`src/rtl/counter_sequencer_if.sv`:
```
// Host command channel, SmartCounter control lines and status flags of counter_sequencer.
// Latency/backpressure belong to the sequencer; this file only groups the signals.
interface counter_sequencer_if #(
  parameter int WIDTH = 8
);
  logic             cmd_valid;
  logic             cmd_ready;
  logic [WIDTH-1:0] cmd_start;
  logic [WIDTH-1:0] cmd_target;
  logic             load;
  logic             enable;
  logic [WIDTH-1:0] data_out;
  logic [WIDTH-1:0] count_in;
  logic             busy;
  logic             done;
  logic             error;

  // slave: the sequencer itself
  modport slave (
    input  cmd_valid, cmd_start, cmd_target, count_in,
    output cmd_ready, load, enable, data_out, busy, done, error
  );

  // master: host plus the counter it controls
  modport master (
    output cmd_valid, cmd_start, cmd_target, count_in,
    input  cmd_ready, load, enable, data_out, busy, done, error
  );
endinterface

```
`src/rtl/counter_sequencer.sv`:
```
// Loads start into a SmartCounter, enables it until it lands on target, then pulses done (optional abort: COUNTER_SEQ_TIMEOUT_EN).
// Latency: accept -> 1 LOAD cycle -> N=(target-start) mod 2^WIDTH RUN cycles -> 1 DONE cycle -> IDLE.
// Backpressure: cmd_ready is high only in IDLE; commands offered in any other state wait.
module counter_sequencer #(
  parameter int WIDTH   = 8,
  parameter int TIMEOUT = 300
) (
  input  logic          clk,
  input  logic          reset,
  counter_sequencer_if.slave bus
);

  typedef enum logic [1:0] {
    IDLE = 2'd0,
    LOAD = 2'd1,
    RUN  = 2'd2,
    DONE = 2'd3
  } state_t;

  // A full wrap must finish before the abort may fire.
  if (TIMEOUT <= (1 << WIDTH)) begin : g_timeout_check
    $error("counter_sequencer: TIMEOUT must exceed 2**WIDTH");
  end

  state_t           state_q;
  state_t           state_d;
  logic [WIDTH-1:0] start_q;
  logic [WIDTH-1:0] target_q;
  logic             accept;
  logic             hit;
  logic             timeout_hit;

  assign accept = bus.cmd_valid && (state_q == IDLE);
  // Stop one count early so the last enabled edge lands exactly on target.
  assign hit    = (bus.count_in == (target_q - WIDTH'(1)));

`ifdef COUNTER_SEQ_TIMEOUT_EN
  localparam int RCW = $clog2(TIMEOUT + 1);

  logic [RCW-1:0] run_cnt_q;
  logic           err_q;

  assign timeout_hit = (run_cnt_q == RCW'(TIMEOUT - 1));

  always_ff @(posedge clk or posedge reset) begin
    if (reset) begin
      run_cnt_q <= '0;
      err_q     <= 1'b0;
    end else begin
      if (state_q == RUN) begin
        run_cnt_q <= run_cnt_q + RCW'(1);
      end else begin
        run_cnt_q <= '0;
      end
      // Set only for the DONE cycle that follows an aborted RUN.
      err_q <= (state_q == RUN) && timeout_hit && !hit;
    end
  end

  assign bus.error = err_q;
`else
  assign timeout_hit = 1'b0;
  assign bus.error   = 1'b0;
`endif

  always_comb begin
    state_d = state_q;
    case (state_q)
      IDLE: begin
        if (accept) begin
          state_d = LOAD;
        end
      end
      LOAD: begin
        state_d = (start_q == target_q) ? DONE : RUN;
      end
      RUN: begin
        if (hit || timeout_hit) begin
          state_d = DONE;
        end
      end
      DONE: begin
        state_d = IDLE;
      end
      default: begin
        state_d = IDLE;
      end
    endcase
  end

  always_ff @(posedge clk or posedge reset) begin
    if (reset) begin
      state_q <= IDLE;
    end else begin
      state_q <= state_d;
    end
  end

  always_ff @(posedge clk or posedge reset) begin
    if (reset) begin
      start_q  <= '0;
      target_q <= '0;
    end else if (accept) begin
      start_q  <= bus.cmd_start;
      target_q <= bus.cmd_target;
    end
  end

  assign bus.cmd_ready = (state_q == IDLE);
  assign bus.load      = (state_q == LOAD);
  assign bus.enable    = (state_q == RUN);
  assign bus.busy      = (state_q == LOAD) || (state_q == RUN);
  assign bus.done      = (state_q == DONE);
  assign bus.data_out  = start_q;

endmodule

```
`src/flat_wrapper.sv`:
```
// flat-port wrapper written by rule: the top's interface ports become plain ports
module counter_sequencer_flat 
#(
  parameter int WIDTH   = 8,
  parameter int TIMEOUT = 300
)
  (clk, reset, bus_cmd_valid, bus_cmd_start, bus_cmd_target, bus_count_in, bus_cmd_ready, bus_load, bus_enable, bus_data_out, bus_busy, bus_done, bus_error);
  counter_sequencer_if #(.WIDTH(WIDTH)) bus_i ();
  input  logic clk;
  input  logic reset;
  input wire logic [$bits(bus_i.cmd_valid)-1:0] bus_cmd_valid;
  input wire logic [$bits(bus_i.cmd_start)-1:0] bus_cmd_start;
  input wire logic [$bits(bus_i.cmd_target)-1:0] bus_cmd_target;
  input wire logic [$bits(bus_i.count_in)-1:0] bus_count_in;
  output wire logic [$bits(bus_i.cmd_ready)-1:0] bus_cmd_ready;
  output wire logic [$bits(bus_i.load)-1:0] bus_load;
  output wire logic [$bits(bus_i.enable)-1:0] bus_enable;
  output wire logic [$bits(bus_i.data_out)-1:0] bus_data_out;
  output wire logic [$bits(bus_i.busy)-1:0] bus_busy;
  output wire logic [$bits(bus_i.done)-1:0] bus_done;
  output wire logic [$bits(bus_i.error)-1:0] bus_error;
  assign bus_i.cmd_valid = bus_cmd_valid;
  assign bus_i.cmd_start = bus_cmd_start;
  assign bus_i.cmd_target = bus_cmd_target;
  assign bus_i.count_in = bus_count_in;
  assign bus_cmd_ready = bus_i.cmd_ready;
  assign bus_load = bus_i.load;
  assign bus_enable = bus_i.enable;
  assign bus_data_out = bus_i.data_out;
  assign bus_busy = bus_i.busy;
  assign bus_done = bus_i.done;
  assign bus_error = bus_i.error;
  counter_sequencer #(.WIDTH(WIDTH), .TIMEOUT(TIMEOUT)) u_core (.clk(clk), .reset(reset), .bus(bus_i));
endmodule
```
`config.mk`:
```
export PLATFORM = ihp-sg13g2
export DESIGN_NAME = counter_sequencer_flat
export DESIGN_NICKNAME = d
export VERILOG_FILES = /design/src/rtl/counter_sequencer_if.sv /design/src/rtl/counter_sequencer.sv /design/src/flat_wrapper.sv
export SDC_FILE = /design/constraint.sdc
export NUM_CORES = 1
export LEC_CHECK = 0
export BUFFER_PORTS_ARGS = -buffer_cell sg13g2_buf_2
export CAP_MARGIN = 20
export CORE_MARGIN = 22
export CORE_UTILIZATION = 45
export CTS_CLUSTER_DIAMETER = 100
export DETAILED_ROUTE_END_ITERATION = 12
export GPL_TIMING_DRIVEN = 0
export PLACE_DENSITY_LB_ADDON = 0.2
export SYNTH_ARGS = -nofsm -noshare
export SYNTH_HDL_FRONTEND = slang
export SYNTH_SLANG_ARGS = --single-unit
```
`constraint.sdc`:
```
create_clock -name clk -period 1.25 [get_ports clk]
set_input_delay 0.0625 -clock clk [delete_from_list [all_inputs] [get_ports clk]]
set_output_delay 0.0625 -clock clk [all_outputs]
set_load 0.1 [all_outputs]
```
After elaboration in Yosys (flattened, before gate mapping) --
Index checks and enable logic that the tools add are counted.
Storage, ports and cells: flip-flop bits (word level) 18, bits of input ports 27, logic and storage cells 19
Cells by class: add/sub/neg operators 1, eq/ne operators 7, muxes and demuxes 4, reductions and logical operators 4
Operators with widths (number):
- == test 8 bit | 2
- one-hot mux 2 bit (4 select lines) | 1
- subtractor 8 x 1 -> 8 bit, second input constant | 1
- == test 2 bit, second input constant | 2
- two-way mux 2 bit | 2
- != test 2 x 1 -> 1 bit, second input constant | 2
- == test 2 x 1 -> 1 bit, second input constant | 1
- zero test 2 bit | 1
- AND reduction 2 bit | 1
- logical AND 1 bit | 1
- logical OR 1 bit | 1
- two-way mux 1 bit | 1

Logic depth before layout (Yosys ltp) --
Gate-level depths: netlist of the first run.
depth after elaboration 4, depth in mapped cells 5, depth with buffers taken out 5

Worst setup path after synthesis of the first run --
OpenSTA, ideal clock, no wires.
kind flip-flop to flip-flop, start point register u_core.state_q[0], end point register u_core.start_q[4] (netlist: u_core.bus.data_out[4]), arrival time 1.467 ns, data required time 1.126 ns, setup slack -0.341 ns, cell stages (with the launch flop) 5, buffers on the path 1, cells stage by stage dfrbpq_1 -> nor2_1 -> nand2_2 -> buf_4 -> mux2_1
On the way: longest elaborated chain between the ends 2
RTL lines:
- start, declared | RTL line counter_sequencer.sv:25 | state_t state_q;
- start signal, assigned | RTL line counter_sequencer.sv:95 | state_q <= state_d;
- zero test 2 bit
- net bus_cmd_ready | RTL line flat_wrapper.sv:15 | output wire logic [$bits(bus_i.cmd_ready)-1:0] bus_cmd_ready;
- logical AND 1 bit | RTL line counter_sequencer.sv:33 | assign accept = bus.cmd_valid && (state_q == IDLE);
- end signal, assigned | RTL line counter_sequencer.sv:104 | start_q <= bus.cmd_start;
- end, declared | RTL line counter_sequencer.sv:27 | logic [WIDTH-1:0] start_q;
The timed path passes the listed nets, and every way through them passes these cells. A chain may end at the register's enable or synchronous reset.

Worst setup path after layout of the first run --
start point register u_core.state_q[1], end point register u_core.target_q[0]
On the way: longest elaborated chain between the ends 2
RTL lines:
- zero test 2 bit | RTL line counter_sequencer.sv:33
- logical AND 1 bit | RTL line counter_sequencer.sv:33
- end signal, assigned | RTL line counter_sequencer.sv:105 | target_q <= bus.cmd_target;
- end, declared | RTL line counter_sequencer.sv:28 | logic [WIDTH-1:0] target_q;
No other way between the ends.

==> results of run 1 <==
state kept, by name, summed over array words and instances (netlist names):
| register | count |
|---|---|
| u_core.state_q | 2 |
| u_core.target_q | 8 |
| u_core.bus.data_out | 8 |
per-layer routing:
layer	global-route usage	vias to the layer above
Metal2	0.1254	351
Metal5	0	-
Metal4	0	0
Metal1	-	457
Metal3	0.07402	8
where the power goes:
part	switching, mW	internal [mW]
clock	0.130	0.0844
combinational	1.04	0.570
sequential	0.226	1.19
synth_stat cells:
| master | n | share of area |
|---|---|---|
| dfrbpq_1 | 18 | 0.47 |
| mux2_1 | 16 | 0.16 |
| xnor2_1 | 9 | 0.070 |
| inv_1 | 6 | 0.018 |
| and2_1 | 4 | 0.020 |
| nor2b_1 | 4 | 0.020 |
| o21ai_1 | 4 | 0.020 |
| xor2_1 | 4 | 0.031 |
| a21oi_1 | 3 | 0.015 |
| nand2b_1 | 3 | 0.015 |
| nor2_1 | 3 | 0.012 |
| nor3_1 | 3 | 0.015 |
| a221oi_1 | 2 | 0.016 |
| and4_1 | 2 | 0.016 |
| nand2_1 | 2 | 0.0078 |
| nand4_1 | 2 | 0.012 |
| or2_1 | 2 | 0.0098 |
| a22oi_1 | 1 | 0.0058 |
| buf_1 | 1 | 0.0039 |
| buf_4 | 1 | 0.0078 |
| mux2_2 | 1 | 0.011 |
| nand2_2 | 1 | 0.0059 |
| nand3_1 | 1 | 0.0049 |
| nand3b_1 | 1 | 0.0068 |
| nor4_1 | 1 | 0.0059 |
| nor4_2 | 1 | 0.012 |
| or4_1 | 1 | 0.0078 |
| tielo | 1 | 0.0039 |
worst register-to-register path: stages (launching register included):
cell	delay (ns)
dfrbpq_1	0.24
nor2_2	0.10
nand2_2	0.17
buf_4	0.13
buf_1	0.19
mux2_1	0.18
final cells by class:
type                            instances  area (sq um)  share of cell area
Buffer                                  2         21.77            0.009412
Clock buffer                            5         45.36             0.01961
Clock inverter                          2         10.89            0.004706
Inverter                                6         32.66             0.01412
Multi-Input combinational cell         71         921.7              0.3984
Sequential cell                        18         890.9              0.3851
Tie cell                                1         7.258            0.003137
Timing Repair Buffer                   43         382.8              0.1655
logic make-up (layout without fill, tap and decap cells):
logic type / count (synthesis) / after routing / share of synthesized area
multiplexers: 17 / 17 / 0.1670
XOR/XNOR: 13 / 13 / 0.1016
other: 1 / 1 / 0.003906
AO/OA/AOI/OAI: 10 / 10 / 0.05564
AND/OR/NAND/NOR: 31 / 31 / 0.1680
flip-flops: 18 / 18 / 0.4746
buffers and inverters: 8 / 58 / 0.02930
final timing paths:
path / startpoint / slack, ns / depth (start not counted) / to
setup / recovery: u_core.state_q[1] / 0.12 / 5 / u_core.target_q[0]
hold / removal: bus_cmd_target[5] / 0.06 / 2 / u_core.target_q[5]
setup reg to reg: u_core.state_q[1] / 0.12 / 5 / u_core.target_q[0]
hold reg to reg: u_core.bus.data_out[6] / 0.34 / 1 / u_core.bus.data_out[6]
max in group asynchronous: reset / 0.74 / 4 / u_core.target_q[0]
min in group asynchronous: reset / 0.22 / 3 / u_core.state_q[1]
==> flow_summary.html, run 1 <==
<table>
<tr><th>Metric</th><th>Value</th></tr>
<tr><th colspan="2">Power</th></tr>
<tr><td>IR drop worst, VDD</td><td>0.007481 V</td></tr>
<tr><td>Design Power</td><td>3.239 mW</td></tr>
<tr><td>Power density over the cells</td><td>1400 nW/um^2</td></tr>
<tr><td>Static power due to leakage</td><td>111.6 nW</td></tr>
<tr><th colspan="2">Timing</th></tr>
<tr><td>Number of max-slew violations in the final report</td><td>0</td></tr>
<tr><td>Period utilization</td><td>0.9021</td></tr>
<tr><td>Setup total negative slack</td><td>0 ns</td></tr>
<tr><td>Number of max-fanout violations in the final report</td><td>0</td></tr>
<tr><td>Endpoints failing setup</td><td>0</td></tr>
<tr><td>Post-route minimum period</td><td>1.128 ns</td></tr>
<tr><td>RSZ-0062 raised after global routing</td><td>no</td></tr>
<tr><td>Fin. Hold Viols</td><td>0</td></tr>
<tr><td>Worst setup margin</td><td>0.1224 ns</td></tr>
<tr><td>Highest Clock Rate</td><td>886.8 MHz</td></tr>
<tr><td>Worst-case hold slack</td><td>0.06025 ns</td></tr>
<tr><td>Slew at the pin closest to its max-slew limit</td><td>0.2417 ns</td></tr>
<tr><td>Worst slew margin relative to its limit</td><td>0.9036</td></tr>
<tr><td>Worst-case clock skew</td><td>0.005546 ns</td></tr>
<tr><th colspan="2">Floorplan</th></tr>
<tr><td>Num rows</td><td>16</td></tr>
<tr><td>Die area</td><td>11720 sq um</td></tr>
<tr><td>Number of well-tap cells placed</td><td>0</td></tr>
<tr><td>Die height</td><td>108.3 um</td></tr>
<tr><td>Die outline width</td><td>108.3 um</td></tr>
<tr><td>Starting density of the core</td><td>0.4812</td></tr>
<tr><td>Number of placed I/O pins</td><td>41</td></tr>
<tr><td>Core outline area</td><td>3861 sq um</td></tr>
<tr><th colspan="2">Placement</th></tr>
<tr><td>Worst setup slack after placement</td><td>0.1265 ns</td></tr>
<tr><td>Number of instances in the placed design</td><td>141</td></tr>
<tr><td>Cell Area, Placed</td><td>2257 sq um</td></tr>
<tr><td>Routability Congestion</td><td>0.5203</td></tr>
<tr><td>Detailed Place HPWL</td><td>3.207 mm</td></tr>
<tr><td>Number of buffers added on ports</td><td>39</td></tr>
<tr><th colspan="2">Cells and area</th></tr>
<tr><td>Final instance area</td><td>2313 sq um</td></tr>
<tr><td>Most frequent standard cell in the layout excluding fill and tap cells</td><td>buf_2</td></tr>
<tr><td>P&amp;R area growth vs syn</td><td>24.51%</td></tr>
<tr><td>Count of filler cells inserted in the layout</td><td>202</td></tr>
<tr><td>Number of standard cells in the layout, taps in and fillers out</td><td>148</td></tr>
<tr><td>Share of final-layout standard cells stronger than drive strength 1</td><td>0.3716</td></tr>
<tr><td>Fin util</td><td>0.5992</td></tr>
<tr><td>Ant diodes</td><td>0</td></tr>
<tr><td>Layout net count</td><td>175</td></tr>
<tr><td>Top library cells by usage in the layout, fill and taps aside</td><td>buf_2, mux2_1, dfrbpq_1</td></tr>
<tr><th colspan="2">Worst setup path</th></tr>
<tr><td>Library cell contributing the largest single delay on the critical path</td><td>dfrbpq_1</td></tr>
<tr><td>CP top delay family</td><td>buffers and inverters</td></tr>
<tr><td>Worst-path maximum fanout</td><td>8</td></tr>
<tr><td>Crit. End Element</td><td>flip-flop</td></tr>
<tr><td>Data required time at the worst endpoint</td><td>1.32 ns</td></tr>
<tr><td>Cell breakdown of the critical path</td><td>nor2_2, nand2_2, buf_4, buf_1, mux2_1</td></tr>
<tr><td>Largest stage delay on the critical path</td><td>0.24 ns</td></tr>
<tr><td>Data arrival, critical path</td><td>1.20 ns</td></tr>
<tr><td>CP Class</td><td>flip-flop to flip-flop</td></tr>
<tr><td>Buffers plus inverters on the worst setup path</td><td>2</td></tr>
<tr><td>Kind of start point of the critical path</td><td>flip-flop</td></tr>
<tr><th colspan="2">Synth</th></tr>
<tr><td>Total of flip-flops plus latches after synthesis</td><td>18</td></tr>
<tr><td>Avg Inst Size Synth</td><td>18.96 sq um</td></tr>
<tr><td>Synthesized netlist cell count</td><td>98</td></tr>
<tr><td>Nets in the synthesized netlist</td><td>125</td></tr>
<tr><td>Yosys cell types</td><td>28</td></tr>
<tr><td>Synth warnings</td><td>1</td></tr>
<tr><td>Area of the mapped netlist</td><td>1858 sq um</td></tr>
<tr><td>Sequential cell area fraction in the yosys report</td><td>0.4746</td></tr>
<tr><th colspan="2">Routing</th></tr>
<tr><td>Wire length on Metal2</td><td>2.209 mm</td></tr>
<tr><td>Detailed-route DRC error count</td><td>0</td></tr>
<tr><td>Total Metal3 wirelength after detailed routing</td><td>1.635 mm</td></tr>
<tr><td>Highest metal layer with signal wires</td><td>Metal4</td></tr>
<tr><td>Via total after detailed routing</td><td>816</td></tr>
<tr><td>Drt via density</td><td>5.514</td></tr>
<tr><td>Post-DR wirelength/cell</td><td>26.32 um</td></tr>
<tr><td>Antenna Nets Post-Route</td><td>0</td></tr>
<tr><td>DRT iter0 DRCs</td><td>33</td></tr>
<tr><td>Initial DRT Pass Iterations</td><td>4</td></tr>
<tr><td>WL Metal4</td><td>49 um</td></tr>
<tr><td>Final routed wirelength across all metal layers</td><td>3.895 mm</td></tr>
<tr><th colspan="2">Job</th></tr>
<tr><td>Max-cap violations</td><td>0</td></tr>
<tr><th colspan="2">Global routing</th></tr>
<tr><td>GRT overflow</td><td>0</td></tr>
<tr><td>Vias in the first global route</td><td>883</td></tr>
<tr><td>Initial antenna violation count</td><td>0</td></tr>
<tr><td>Maximum number of pins on one net before global-route repair</td><td>9</td></tr>
<tr><td>Global-route wire length before repair</td><td>6.076 mm</td></tr>
<tr><td>GRT Resource Usage Total</td><td>0.04820</td></tr>
<tr><th colspan="2">Clock network</th></tr>
<tr><td>Hold-fix buffers, CTS</td><td>0</td></tr>
<tr><td>Number of H-tree levels</td><td>2</td></tr>
<tr><td>Clock sinks</td><td>18</td></tr>
<tr><td>Insertion delay of the later-clocked pin in the worst-skew pair</td><td>0.19 ns</td></tr>
<tr><td>Maximum buffer depth of the clock tree</td><td>2</td></tr>
<tr><td>Number of post-CTS setup repair buffers</td><td>0</td></tr>
<tr><td>Clock tree from TritonCTS</td><td>done</td></tr>
<tr><td>Library cell used as clock root buffer</td><td>buf_2</td></tr>
<tr><td>Resized cells post-CTS</td><td>0</td></tr>
<tr><td>Number of buffers created by CTS</td><td>5</td></tr>
<tr><td>Clock-pin slew of the registers on the worst-case setup and hold paths</td><td>0.06 ns</td></tr>
<tr><th colspan="2">Run status</th></tr>
<tr><td>Result of the run</td><td>finished, final reports clean</td></tr>
<tr><th colspan="2">Worst hold path</th></tr>
<tr><td>Worst hold-check path type</td><td>input port to flip-flop</td></tr>
</table>
(Power assumes the default switching activity.)
==> run 2, diff against run 1 <==
--- a/config.mk
+++ b/config.mk
@@ -6,4 +6,5 @@
 export NUM_CORES = 1
 export LEC_CHECK = 0
+export ABC_AREA = 1
 export BUFFER_PORTS_ARGS = -buffer_cell sg13g2_buf_2
 export CAP_MARGIN = 20
==> constraint.sdc (replaced) <==
create_clock -name clk -period 1.25 [get_ports clk]
set_input_delay 0.0625 -clock clk [delete_from_list [all_inputs] [get_ports clk]]
set_output_delay 0.0625 -clock clk [all_outputs]
set_load 0.01 [all_outputs]
==> flow_summary.html, run 2 <==
<table>
<tr><th>Metric</th><th>Value</th></tr>
<tr><th colspan="2">Floorplan</th></tr>
<tr><td>Die area</td><td>11860 sq um (+1.2%)</td></tr>
<tr><td>Die height</td><td>108.9 um (+0.61%)</td></tr>
<tr><td>Num rows</td><td>16 (unchanged)</td></tr>
<tr><td>Number of well-tap cells placed</td><td>0 (unchanged)</td></tr>
<tr><td>Die outline width</td><td>108.9 um (+0.61%)</td></tr>
<tr><td>Starting density of the core</td><td>0.4838 (+0.002593)</td></tr>
<tr><td>Core outline area</td><td>3919 sq um (+1.5%)</td></tr>
<tr><td>Number of placed I/O pins</td><td>41 (unchanged)</td></tr>
<tr><th colspan="2">Global routing</th></tr>
<tr><td>GRT overflow</td><td>0 (unchanged)</td></tr>
<tr><td>Global-route wire length before repair</td><td>6.343 mm (+4.4%)</td></tr>
<tr><td>Maximum number of pins on one net before global-route repair</td><td>9 (unchanged)</td></tr>
<tr><td>Initial antenna violation count</td><td>0 (unchanged)</td></tr>
<tr><td>GRT Resource Usage Total</td><td>0.04939 (+0.001194)</td></tr>
<tr><td>Vias in the first global route</td><td>970 (+9.9%)</td></tr>
<tr><th colspan="2">Timing</th></tr>
<tr><td>Period utilization</td><td>0.9014 (about the same)</td></tr>
<tr><td>Slew at the pin closest to its max-slew limit</td><td>0.2297 ns (-0.01202 ns)</td></tr>
<tr><td>Worst slew margin relative to its limit</td><td>0.9084 (+0.004792)</td></tr>
<tr><td>RSZ-0062 raised after global routing</td><td>no</td></tr>
<tr><td>Setup total negative slack</td><td>0 ns (unchanged)</td></tr>
<tr><td>Endpoints failing setup</td><td>0 (unchanged)</td></tr>
<tr><td>Fin. Hold Viols</td><td>0 (unchanged)</td></tr>
<tr><td>Post-route minimum period</td><td>1.127 ns (-0.0008160 ns)</td></tr>
<tr><td>Worst setup margin</td><td>0.1232 ns (+0.0008160 ns)</td></tr>
<tr><td>Number of max-slew violations in the final report</td><td>0 (unchanged)</td></tr>
<tr><td>Highest Clock Rate</td><td>887.5 MHz (about the same)</td></tr>
<tr><td>Worst-case clock skew</td><td>0.004108 ns (-0.001437 ns)</td></tr>
<tr><td>Number of max-fanout violations in the final report</td><td>0 (unchanged)</td></tr>
<tr><th colspan="2">Worst setup path</th></tr>
<tr><td>Data required time at the worst endpoint</td><td>1.32 ns (about the same)</td></tr>
<tr><td>CP Class</td><td>flip-flop to flip-flop</td></tr>
<tr><td>Library cell contributing the largest single delay on the critical path</td><td>dfrbpq_2</td></tr>
<tr><td>R2R setup slack</td><td>0.12 ns (about the same)</td></tr>
<tr><td>Buffers plus inverters on the worst setup path</td><td>0 (-2)</td></tr>
<tr><td>Data arrival, critical path</td><td>1.19 ns (about the same)</td></tr>
<tr><td>Kind of start point of the critical path</td><td>flip-flop</td></tr>
<tr><td>Crit. End Element</td><td>flip-flop</td></tr>
<tr><td>CP top delay family</td><td>simple AND/OR/NAND/NOR gates</td></tr>
<tr><td>Reg-to-reg endpoint</td><td>u_core.state_q[0]</td></tr>
<tr><td>Cell count along the critical path</td><td>8 (+3)</td></tr>
<tr><td>Cell breakdown of the critical path</td><td>nor2_2, nand3_1, nor2b_2, nand3_1, xnor2_1, nor2_2, nand2_2, a21oi_2</td></tr>
<tr><td>Worst-path maximum fanout</td><td>6 (-2)</td></tr>
<tr><td>Largest stage delay on the critical path</td><td>0.24 ns (about the same)</td></tr>
<tr><td>FF-to-FF path depth</td><td>8 (+3)</td></tr>
<tr><td>Launching point of the worst reg2reg path</td><td>u_core.target_q[1]</td></tr>
<tr><th colspan="2">Clock network</th></tr>
<tr><td>Hold-fix buffers, CTS</td><td>0 (unchanged)</td></tr>
<tr><td>Library cell used as clock root buffer</td><td>buf_2</td></tr>
<tr><td>Number of buffers created by CTS</td><td>5 (unchanged)</td></tr>
<tr><td>Number of H-tree levels</td><td>2 (unchanged)</td></tr>
<tr><td>Maximum buffer depth of the clock tree</td><td>2 (unchanged)</td></tr>
<tr><td>Clock-pin slew of the registers on the worst-case setup and hold paths</td><td>0.06 ns (about the same)</td></tr>
<tr><td>Clock tree from TritonCTS</td><td>done</td></tr>
<tr><td>Clock sinks</td><td>18 (unchanged)</td></tr>
<tr><td>Insertion delay of the later-clocked pin in the worst-skew pair</td><td>0.18 ns (about the same)</td></tr>
<tr><th colspan="2">Power</th></tr>
<tr><td>Static power due to leakage</td><td>107.2 nW (-4.0%)</td></tr>
<tr><td>IR drop worst, VDD</td><td>0.008474 V (+13%)</td></tr>
<tr><td>Power density over the cells</td><td>1059 nW/um^2 (-24%)</td></tr>
<tr><td>Design Power</td><td>2.489 mW (-23%)</td></tr>
<tr><th colspan="2">Synth</th></tr>
<tr><td>Top cell type by total area after synthesis</td><td>dfrbpq_1</td></tr>
<tr><td>Top-area cell type share of the netlist area</td><td>0.4651 (-0.009538)</td></tr>
<tr><td>Most used standard cells in the synthesized netlist</td><td>nand2_1, dfrbpq_1, nor2_1</td></tr>
<tr><td>Synth Flop Type</td><td>dfrbpq_1</td></tr>
<tr><td>Multiplexer share of the synthesized area</td><td>0.07656 (-0.09044)</td></tr>
<tr><td>Simple-gate area share of the yosys netlist</td><td>0.2603 (+0.09232)</td></tr>
<tr><td>Complex-gate fraction of the synthesized area</td><td>0.07079 (+0.01515)</td></tr>
<tr><td>Avg Inst Size Synth</td><td>15.29 sq um (-19%)</td></tr>
<tr><td>Count leader, synth</td><td>nand2_1</td></tr>
<tr><td>Sequential cell area fraction in the yosys report</td><td>0.4651 (-0.009538)</td></tr>
<tr><td>Synth warnings</td><td>1 (unchanged)</td></tr>
<tr><td>Yosys cell types</td><td>26 (-7.1%)</td></tr>
<tr><td>Total of flip-flops plus latches after synthesis</td><td>18 (unchanged)</td></tr>
<tr><td>Cell types with the largest area share after synthesis</td><td>dfrbpq_1, nand2_1, mux2_1, nor2_1, xnor2_1</td></tr>
<tr><td>Post-synthesis xor/xnor area fraction</td><td>0.07656 (-0.02501)</td></tr>
<tr><td>Dominant combinational cell family by area after synthesis</td><td>simple AND/OR/NAND/NOR gates</td></tr>
<tr><td>Nets in the synthesized netlist</td><td>151 (+21%)</td></tr>
<tr><td>Area of the mapped netlist</td><td>1896 sq um (+2.1%)</td></tr>
<tr><td>Synthesized netlist cell count</td><td>124 (+27%)</td></tr>
<tr><th colspan="2">Routing</th></tr>
<tr><td>Post-DR wirelength/cell</td><td>22.62 um (-14%)</td></tr>
<tr><td>Final routed wirelength across all metal layers</td><td>3.959 mm (+1.6%)</td></tr>
<tr><td>Via total after detailed routing</td><td>900 (+10%)</td></tr>
<tr><td>Initial DRT Pass Iterations</td><td>4 (unchanged)</td></tr>
<tr><td>Detailed-route DRC error count</td><td>0 (unchanged)</td></tr>
<tr><td>DRT iter0 DRCs</td><td>69 (+110%)</td></tr>
<tr><td>Antenna Nets Post-Route</td><td>0 (unchanged)</td></tr>
<tr><td>Drt via density</td><td>5.143 (-6.7%)</td></tr>
<tr><th colspan="2">Run status</th></tr>
<tr><td>Result of the run</td><td>finished, final reports clean</td></tr>
<tr><th colspan="2">Worst hold path</th></tr>
<tr><td>Worst Hold Depth</td><td>3 (+1)</td></tr>
<tr><td>Min-delay src</td><td>bus_cmd_start[0]</td></tr>
<tr><td>Hold Path Sink</td><td>u_core.bus.data_out[0]</td></tr>
<tr><td>Worst hold-check path type</td><td>input port to flip-flop</td></tr>
<tr><th colspan="2">Placement</th></tr>
<tr><td>Cell Area, Placed</td><td>2286 sq um (+1.3%)</td></tr>
<tr><td>Number of buffers added on ports</td><td>39 (unchanged)</td></tr>
<tr><td>Routability Congestion</td><td>0.5054 (-2.9%)</td></tr>
<tr><td>Detailed Place HPWL</td><td>3.367 mm (+5.0%)</td></tr>
<tr><td>Worst setup slack after placement</td><td>0.07381 ns (-0.05268 ns)</td></tr>
<tr><th colspan="2">Cells and area</th></tr>
<tr><td>Share of final-layout standard cells stronger than drive strength 1</td><td>0.3200 (-0.05162)</td></tr>
<tr><td>P&amp;R area growth vs syn</td><td>23.92%</td></tr>
<tr><td>Layout net count</td><td>202 (+15%)</td></tr>
<tr><td>Count of filler cells inserted in the layout</td><td>233 (+15%)</td></tr>
<tr><td>Top library cells by usage in the layout, fill and taps aside</td><td>buf_2, nand2_1, dfrbpq_1</td></tr>
<tr><td>Fin util</td><td>0.5995 (about the same)</td></tr>
<tr><td>Final instance area</td><td>2350 sq um (+1.6%)</td></tr>
<tr><td>Most frequent standard cell in the layout excluding fill and tap cells</td><td>buf_2</td></tr>
<tr><td>Ant diodes</td><td>0 (unchanged)</td></tr>
<tr><th colspan="2">Job</th></tr>
<tr><td>Max-cap violations</td><td>0 (unchanged)</td></tr>
</table>
## run 2: changes by cell type after synthesis, sizes merged, moves of 4 or more
cell,change
nand2,+21
mux2,-9
inv,+6
nand3,+4
nor2,+13
and2,-4
a21oi,+8
## run 2: worst reg2reg max path, delay by kind of cell, from the launching register on
family	cells	stage delay (ns)
AND/OR/NAND/NOR	6	0.58
flip-flops	1	0.24
XOR/XNOR	1	0.14
AO/OA/AOI/OAI	1	0.05
## run 2: metrics by stage
stage	hold WS, ns	cells
floorplan	0.1766	124
CTS	0.04486	175
finish	0.05307	175
detailed placement	0.2425	168
global placement	0.2388	163
global route	0.03542	175
## run 2: how the worst max path moves through the flow
stage	from	to
final	u_core.target_q[1]	u_core.state_q[0]
after global routing	u_core.target_q[1]	u_core.state_q[0]
after CTS	u_core.state_q[1]	u_core.bus.data_out[4]
after detailed placement	u_core.state_q[1]	u_core.bus.data_out[4]
after global placement	u_core.target_q[1]	u_core.state_q[0]
after floorplan	u_core.target_q[1]	u_core.state_q[0]
## run 2: timing repair
item / in CTS / in global routing
setup buffers: 0 / 0
resized for setup: 0 / 3
endpoints found under the setup margin: 0 / 10
## run 2: per-layer routing
layer	track usage	up-vias	routed length, um
Metal2	0.1322	376	2244
Metal1	-	516	-
Metal5	0	-	0
Metal3	0.07311	8	1693
Metal4	0	0	21
## run 2: final cells by class
cell class / instances / area, sq um / share of cell area
Sequential cell: 18 / 885.4 / 0.3768
Timing Repair Buffer: 44 / 390.1 / 0.1660
Tie cell: 1 / 7.258 / 0.003089
Clock inverter: 2 / 10.89 / 0.004633
Multi-Input combinational cell: 90 / 921.7 / 0.3923
Clock buffer: 5 / 45.36 / 0.01931
Inverter: 12 / 65.32 / 0.02780
Buffer: 3 / 23.59 / 0.01004
## run 2: kinds of logic (layout without fill, tap and decap cells)
| kind of cell | count (synthesis) | after routing |
|---|---|---|
| multiplexers | 8 | 8 |
| flip-flops | 18 | 18 |
| AO/OA/AOI/OAI | 14 | 14 |
| AND/OR/NAND/NOR | 58 | 58 |
| other | 1 | 1 |
| buffers and inverters | 15 | 66 |
| XOR/XNOR | 10 | 10 |
## run 2: power by group
group	internal, mW	total (mW)	switching, mW
registers	1.15	1.33	0.170
clock network	0.0841	0.203	0.119
logic	0.483	0.961	0.478
==> run 3, diff against run 2 <==
Settings changed: BUFFER_PORTS_ARGS -buffer_cell sg13g2_buf_2 to unset, DONT_BUFFER_PORTS set to 1.
==> flow_summary.html, run 3 (same netlist as run 2, synthesis figures left out) <==
<table>
<tr><th>Metric</th><th>Value</th></tr>
<tr><th colspan="2">Floorplan</th></tr>
<tr><td>Die area</td><td>11860 sq um (unchanged)</td></tr>
<tr><td>Number of well-tap cells placed</td><td>0 (unchanged)</td></tr>
<tr><td>Die height</td><td>108.9 um (unchanged)</td></tr>
<tr><td>Num rows</td><td>16 (unchanged)</td></tr>
<tr><td>Die outline width</td><td>108.9 um (unchanged)</td></tr>
<tr><td>Starting density of the core</td><td>0.4838 (unchanged)</td></tr>
<tr><td>Number of placed I/O pins</td><td>41 (unchanged)</td></tr>
<tr><td>Core outline area</td><td>3919 sq um (unchanged)</td></tr>
<tr><th colspan="2">Timing</th></tr>
<tr><td>Worst slew margin relative to its limit</td><td>0.9037 (-0.004690)</td></tr>
<tr><td>Highest Clock Rate</td><td>880.3 MHz (-0.81%)</td></tr>
<tr><td>Fin. Hold Viols</td><td>0 (unchanged)</td></tr>
<tr><td>Period utilization</td><td>0.9088 (+0.007333)</td></tr>
<tr><td>Number of max-slew violations in the final report</td><td>0 (unchanged)</td></tr>
<tr><td>Setup total negative slack</td><td>0 ns (unchanged)</td></tr>
<tr><td>Post-route minimum period</td><td>1.136 ns (+0.009166 ns)</td></tr>
<tr><td>Number of max-fanout violations in the final report</td><td>0 (unchanged)</td></tr>
<tr><td>Worst-case clock skew</td><td>0.004686 ns (+0.0005774 ns)</td></tr>
<tr><td>Endpoints failing setup</td><td>0 (unchanged)</td></tr>
<tr><td>Slew at the pin closest to its max-slew limit</td><td>0.2414 ns (+0.01176 ns)</td></tr>
<tr><th colspan="2">Global routing</th></tr>
<tr><td>GRT Resource Usage Total</td><td>0.04854 (-0.0008560)</td></tr>
<tr><td>Metal4 Track Usage GR</td><td>0 (unchanged)</td></tr>
<tr><td>Most Crowded Layer GR</td><td>Metal2</td></tr>
<tr><td>Initial antenna violation count</td><td>0 (unchanged)</td></tr>
<tr><td>Global-route wire length before repair</td><td>6.127 mm (-3.4%)</td></tr>
<tr><td>GRT overflow</td><td>0 (unchanged)</td></tr>
<tr><td>Metal2 layer usage reported by global route</td><td>0.1278 (-0.004395)</td></tr>
<tr><td>Metal3 usage in global routing</td><td>0.07340 (+0.0002972)</td></tr>
<tr><td>Vias in the first global route</td><td>903 (-6.9%)</td></tr>
<tr><td>Maximum number of pins on one net before global-route repair</td><td>9 (unchanged)</td></tr>
<tr><th colspan="2">Cells and area</th></tr>
<tr><td>Share of final-layout standard cells stronger than drive strength 1</td><td>0.1176 (-0.2024)</td></tr>
<tr><td>Most frequent standard cell in the layout excluding fill and tap cells</td><td>nand2_1</td></tr>
<tr><td>Layout net count</td><td>180 (-11%)</td></tr>
<tr><td>Ant diodes</td><td>0 (unchanged)</td></tr>
<tr><td>Fin util</td><td>0.5787 (-0.02083)</td></tr>
<tr><td>Number of standard cells in the layout, taps in and fillers out</td><td>153 (-13%)</td></tr>
<tr><td>Count of filler cells inserted in the layout</td><td>225 (-3.4%)</td></tr>
<tr><td>Final instance area</td><td>2268 sq um (-3.5%)</td></tr>
<tr><td>P&amp;R area growth vs syn</td><td>19.62%</td></tr>
<tr><td>Top library cells by usage in the layout, fill and taps aside</td><td>nand2_1, dlygate4sd3_1, dfrbpq_1</td></tr>
<tr><th colspan="2">Placement</th></tr>
<tr><td>Detailed Place HPWL</td><td>3.171 mm (-5.8%)</td></tr>
<tr><td>Number of buffers added on ports</td><td>0 (-100%)</td></tr>
<tr><td>Routability Congestion</td><td>0.5078 (+0.47%)</td></tr>
<tr><td>Number of instances in the placed design</td><td>129 (-23%)</td></tr>
<tr><td>Cell Area, Placed</td><td>1932 sq um (-15%)</td></tr>
<tr><th colspan="2">Routing</th></tr>
<tr><td>Initial DRT Pass Iterations</td><td>4 (unchanged)</td></tr>
<tr><td>Antenna Nets Post-Route</td><td>0 (unchanged)</td></tr>
<tr><td>Via total after detailed routing</td><td>823 (-8.6%)</td></tr>
<tr><td>Drt via density</td><td>5.379 (+4.6%)</td></tr>
<tr><td>Post-DR wirelength/cell</td><td>25.24 um (+12%)</td></tr>
<tr><td>Detailed-route DRC error count</td><td>0 (unchanged)</td></tr>
<tr><td>DRT iter0 DRCs</td><td>51 (-26%)</td></tr>
<tr><td>Final routed wirelength across all metal layers</td><td>3.862 mm (-2.5%)</td></tr>
<tr><th colspan="2">Power</th></tr>
<tr><td>Power density over the cells</td><td>1049 nW/um^2 (-1.0%)</td></tr>
<tr><td>IR drop worst, VDD</td><td>0.005926 V (-30%)</td></tr>
<tr><td>Design Power</td><td>2.379 mW (-4.4%)</td></tr>
<tr><td>Static power due to leakage</td><td>114.6 nW (+6.9%)</td></tr>
<tr><th colspan="2">Clock network</th></tr>
<tr><td>Library cell used as clock root buffer</td><td>buf_2</td></tr>
<tr><td>Number of buffers created by CTS</td><td>5 (unchanged)</td></tr>
<tr><td>Clock-pin slew of the registers on the worst-case setup and hold paths</td><td>0.05 ns (about the same)</td></tr>
<tr><td>Number of H-tree levels</td><td>2 (unchanged)</td></tr>
<tr><td>Clock tree from TritonCTS</td><td>done</td></tr>
<tr><td>Maximum buffer depth of the clock tree</td><td>2 (unchanged)</td></tr>
<tr><td>Insertion delay of the later-clocked pin in the worst-skew pair</td><td>0.19 ns (about the same)</td></tr>
<tr><td>Clock sinks</td><td>18 (unchanged)</td></tr>
<tr><th colspan="2">Worst setup path</th></tr>
<tr><td>CP Class</td><td>flip-flop to flip-flop</td></tr>
<tr><td>Worst-path maximum fanout</td><td>4 (-2)</td></tr>
<tr><td>Data required time at the worst endpoint</td><td>1.32 ns (about the same)</td></tr>
<tr><td>Crit. End Element</td><td>flip-flop</td></tr>
<tr><td>Crit. Startpoint</td><td>u_core.target_q[2]</td></tr>
<tr><td>Data arrival, critical path</td><td>1.21 ns (+0.02 ns)</td></tr>
<tr><td>Launching point of the worst reg2reg path</td><td>u_core.target_q[2]</td></tr>
<tr><td>Kind of start point of the critical path</td><td>flip-flop</td></tr>
<tr><th colspan="2">Run status</th></tr>
<tr><td>Result of the run</td><td>finished, final reports clean</td></tr>
<tr><th colspan="2">Job</th></tr>
<tr><td>Max-cap violations</td><td>0 (unchanged)</td></tr>
<tr><th colspan="2">Worst hold path</th></tr>
<tr><td>Min-delay src</td><td>bus_cmd_valid</td></tr>
<tr><td>Worst hold-check path type</td><td>input port to flip-flop</td></tr>
</table>
-- run 3: critical path: stages, from the launching register on --
cell and delay, ns:
dfrbpq_1 0.22, inv_1 0.10, nand3_1 0.16, buf_1 0.10, nand2_1 0.03, nand2_1 0.06
xnor2_1 0.10, nand2_2 0.07, nor2_2 0.06, nand2_2 0.07, a21oi_2 0.06
-- run 3: per-layer routing --
layer / up-vias / routed length [um]
Metal2: 352 / 2174
Metal3: 4 / 1674
Metal4: 0 / 13
Metal1: 467 / -
Metal5: - / 0
-- run 3: path summary, 6_finish.rpt --
check	endpoint	cells past startpoint	slack [ns]
max	u_core.state_q[0]	10	0.11
min	u_core.state_q[0]	3	0.05
max reg2reg	u_core.state_q[0]	10	0.11
min reg2reg	u_core.target_q[6]	2	0.37
max in group asynchronous	u_core.target_q[2]	3	0.82
min in group asynchronous	u_core.target_q[6]	2	0.14
-- run 3: metrics by stage --
stage / setup WS (ns) / hold WS (ns)
after detailed placement: -0.02416 / 0.1815
after global routing: -0.005719 / 0.04331
after global placement: 0.09495 / 0.1799
after floorplan: 0.2268 / 0.1766
after CTS: 0.04563 / 0.001708
final: 0.1140 / 0.05034
-- run 3: what timing repair did --
item | 4_1_cts | 5_1_grt
setup buffers | 0 | 1
hold buffers | 14 | 2
endpoints found under the hold margin | 14 | 2
pin swaps | 0 | 0
gates resized for setup | 1 | 3
setup endpoints to repair | 9 | 11
-- run 3: report_power, final --
part	internal [mW]	total (mW)	switching (mW)
registers	1.16	1.37	0.219
clock network	0.0841	0.205	0.121
logic	0.393	0.799	0.407
-- run 3: layout make-up --
cell class / instances / area [sq um] / share of cell area
clock inverter: 2 / 10.89 / 0.004800
clock buffer: 5 / 45.36 / 0.02000
multi-input combinational: 90 / 925.3 / 0.4080
buffer: 3 / 23.59 / 0.01040
inverter: 12 / 65.32 / 0.02880
sequential: 18 / 885.4 / 0.3904
timing repair buffer: 22 / 304.8 / 0.1344
tie: 1 / 7.258 / 0.003200
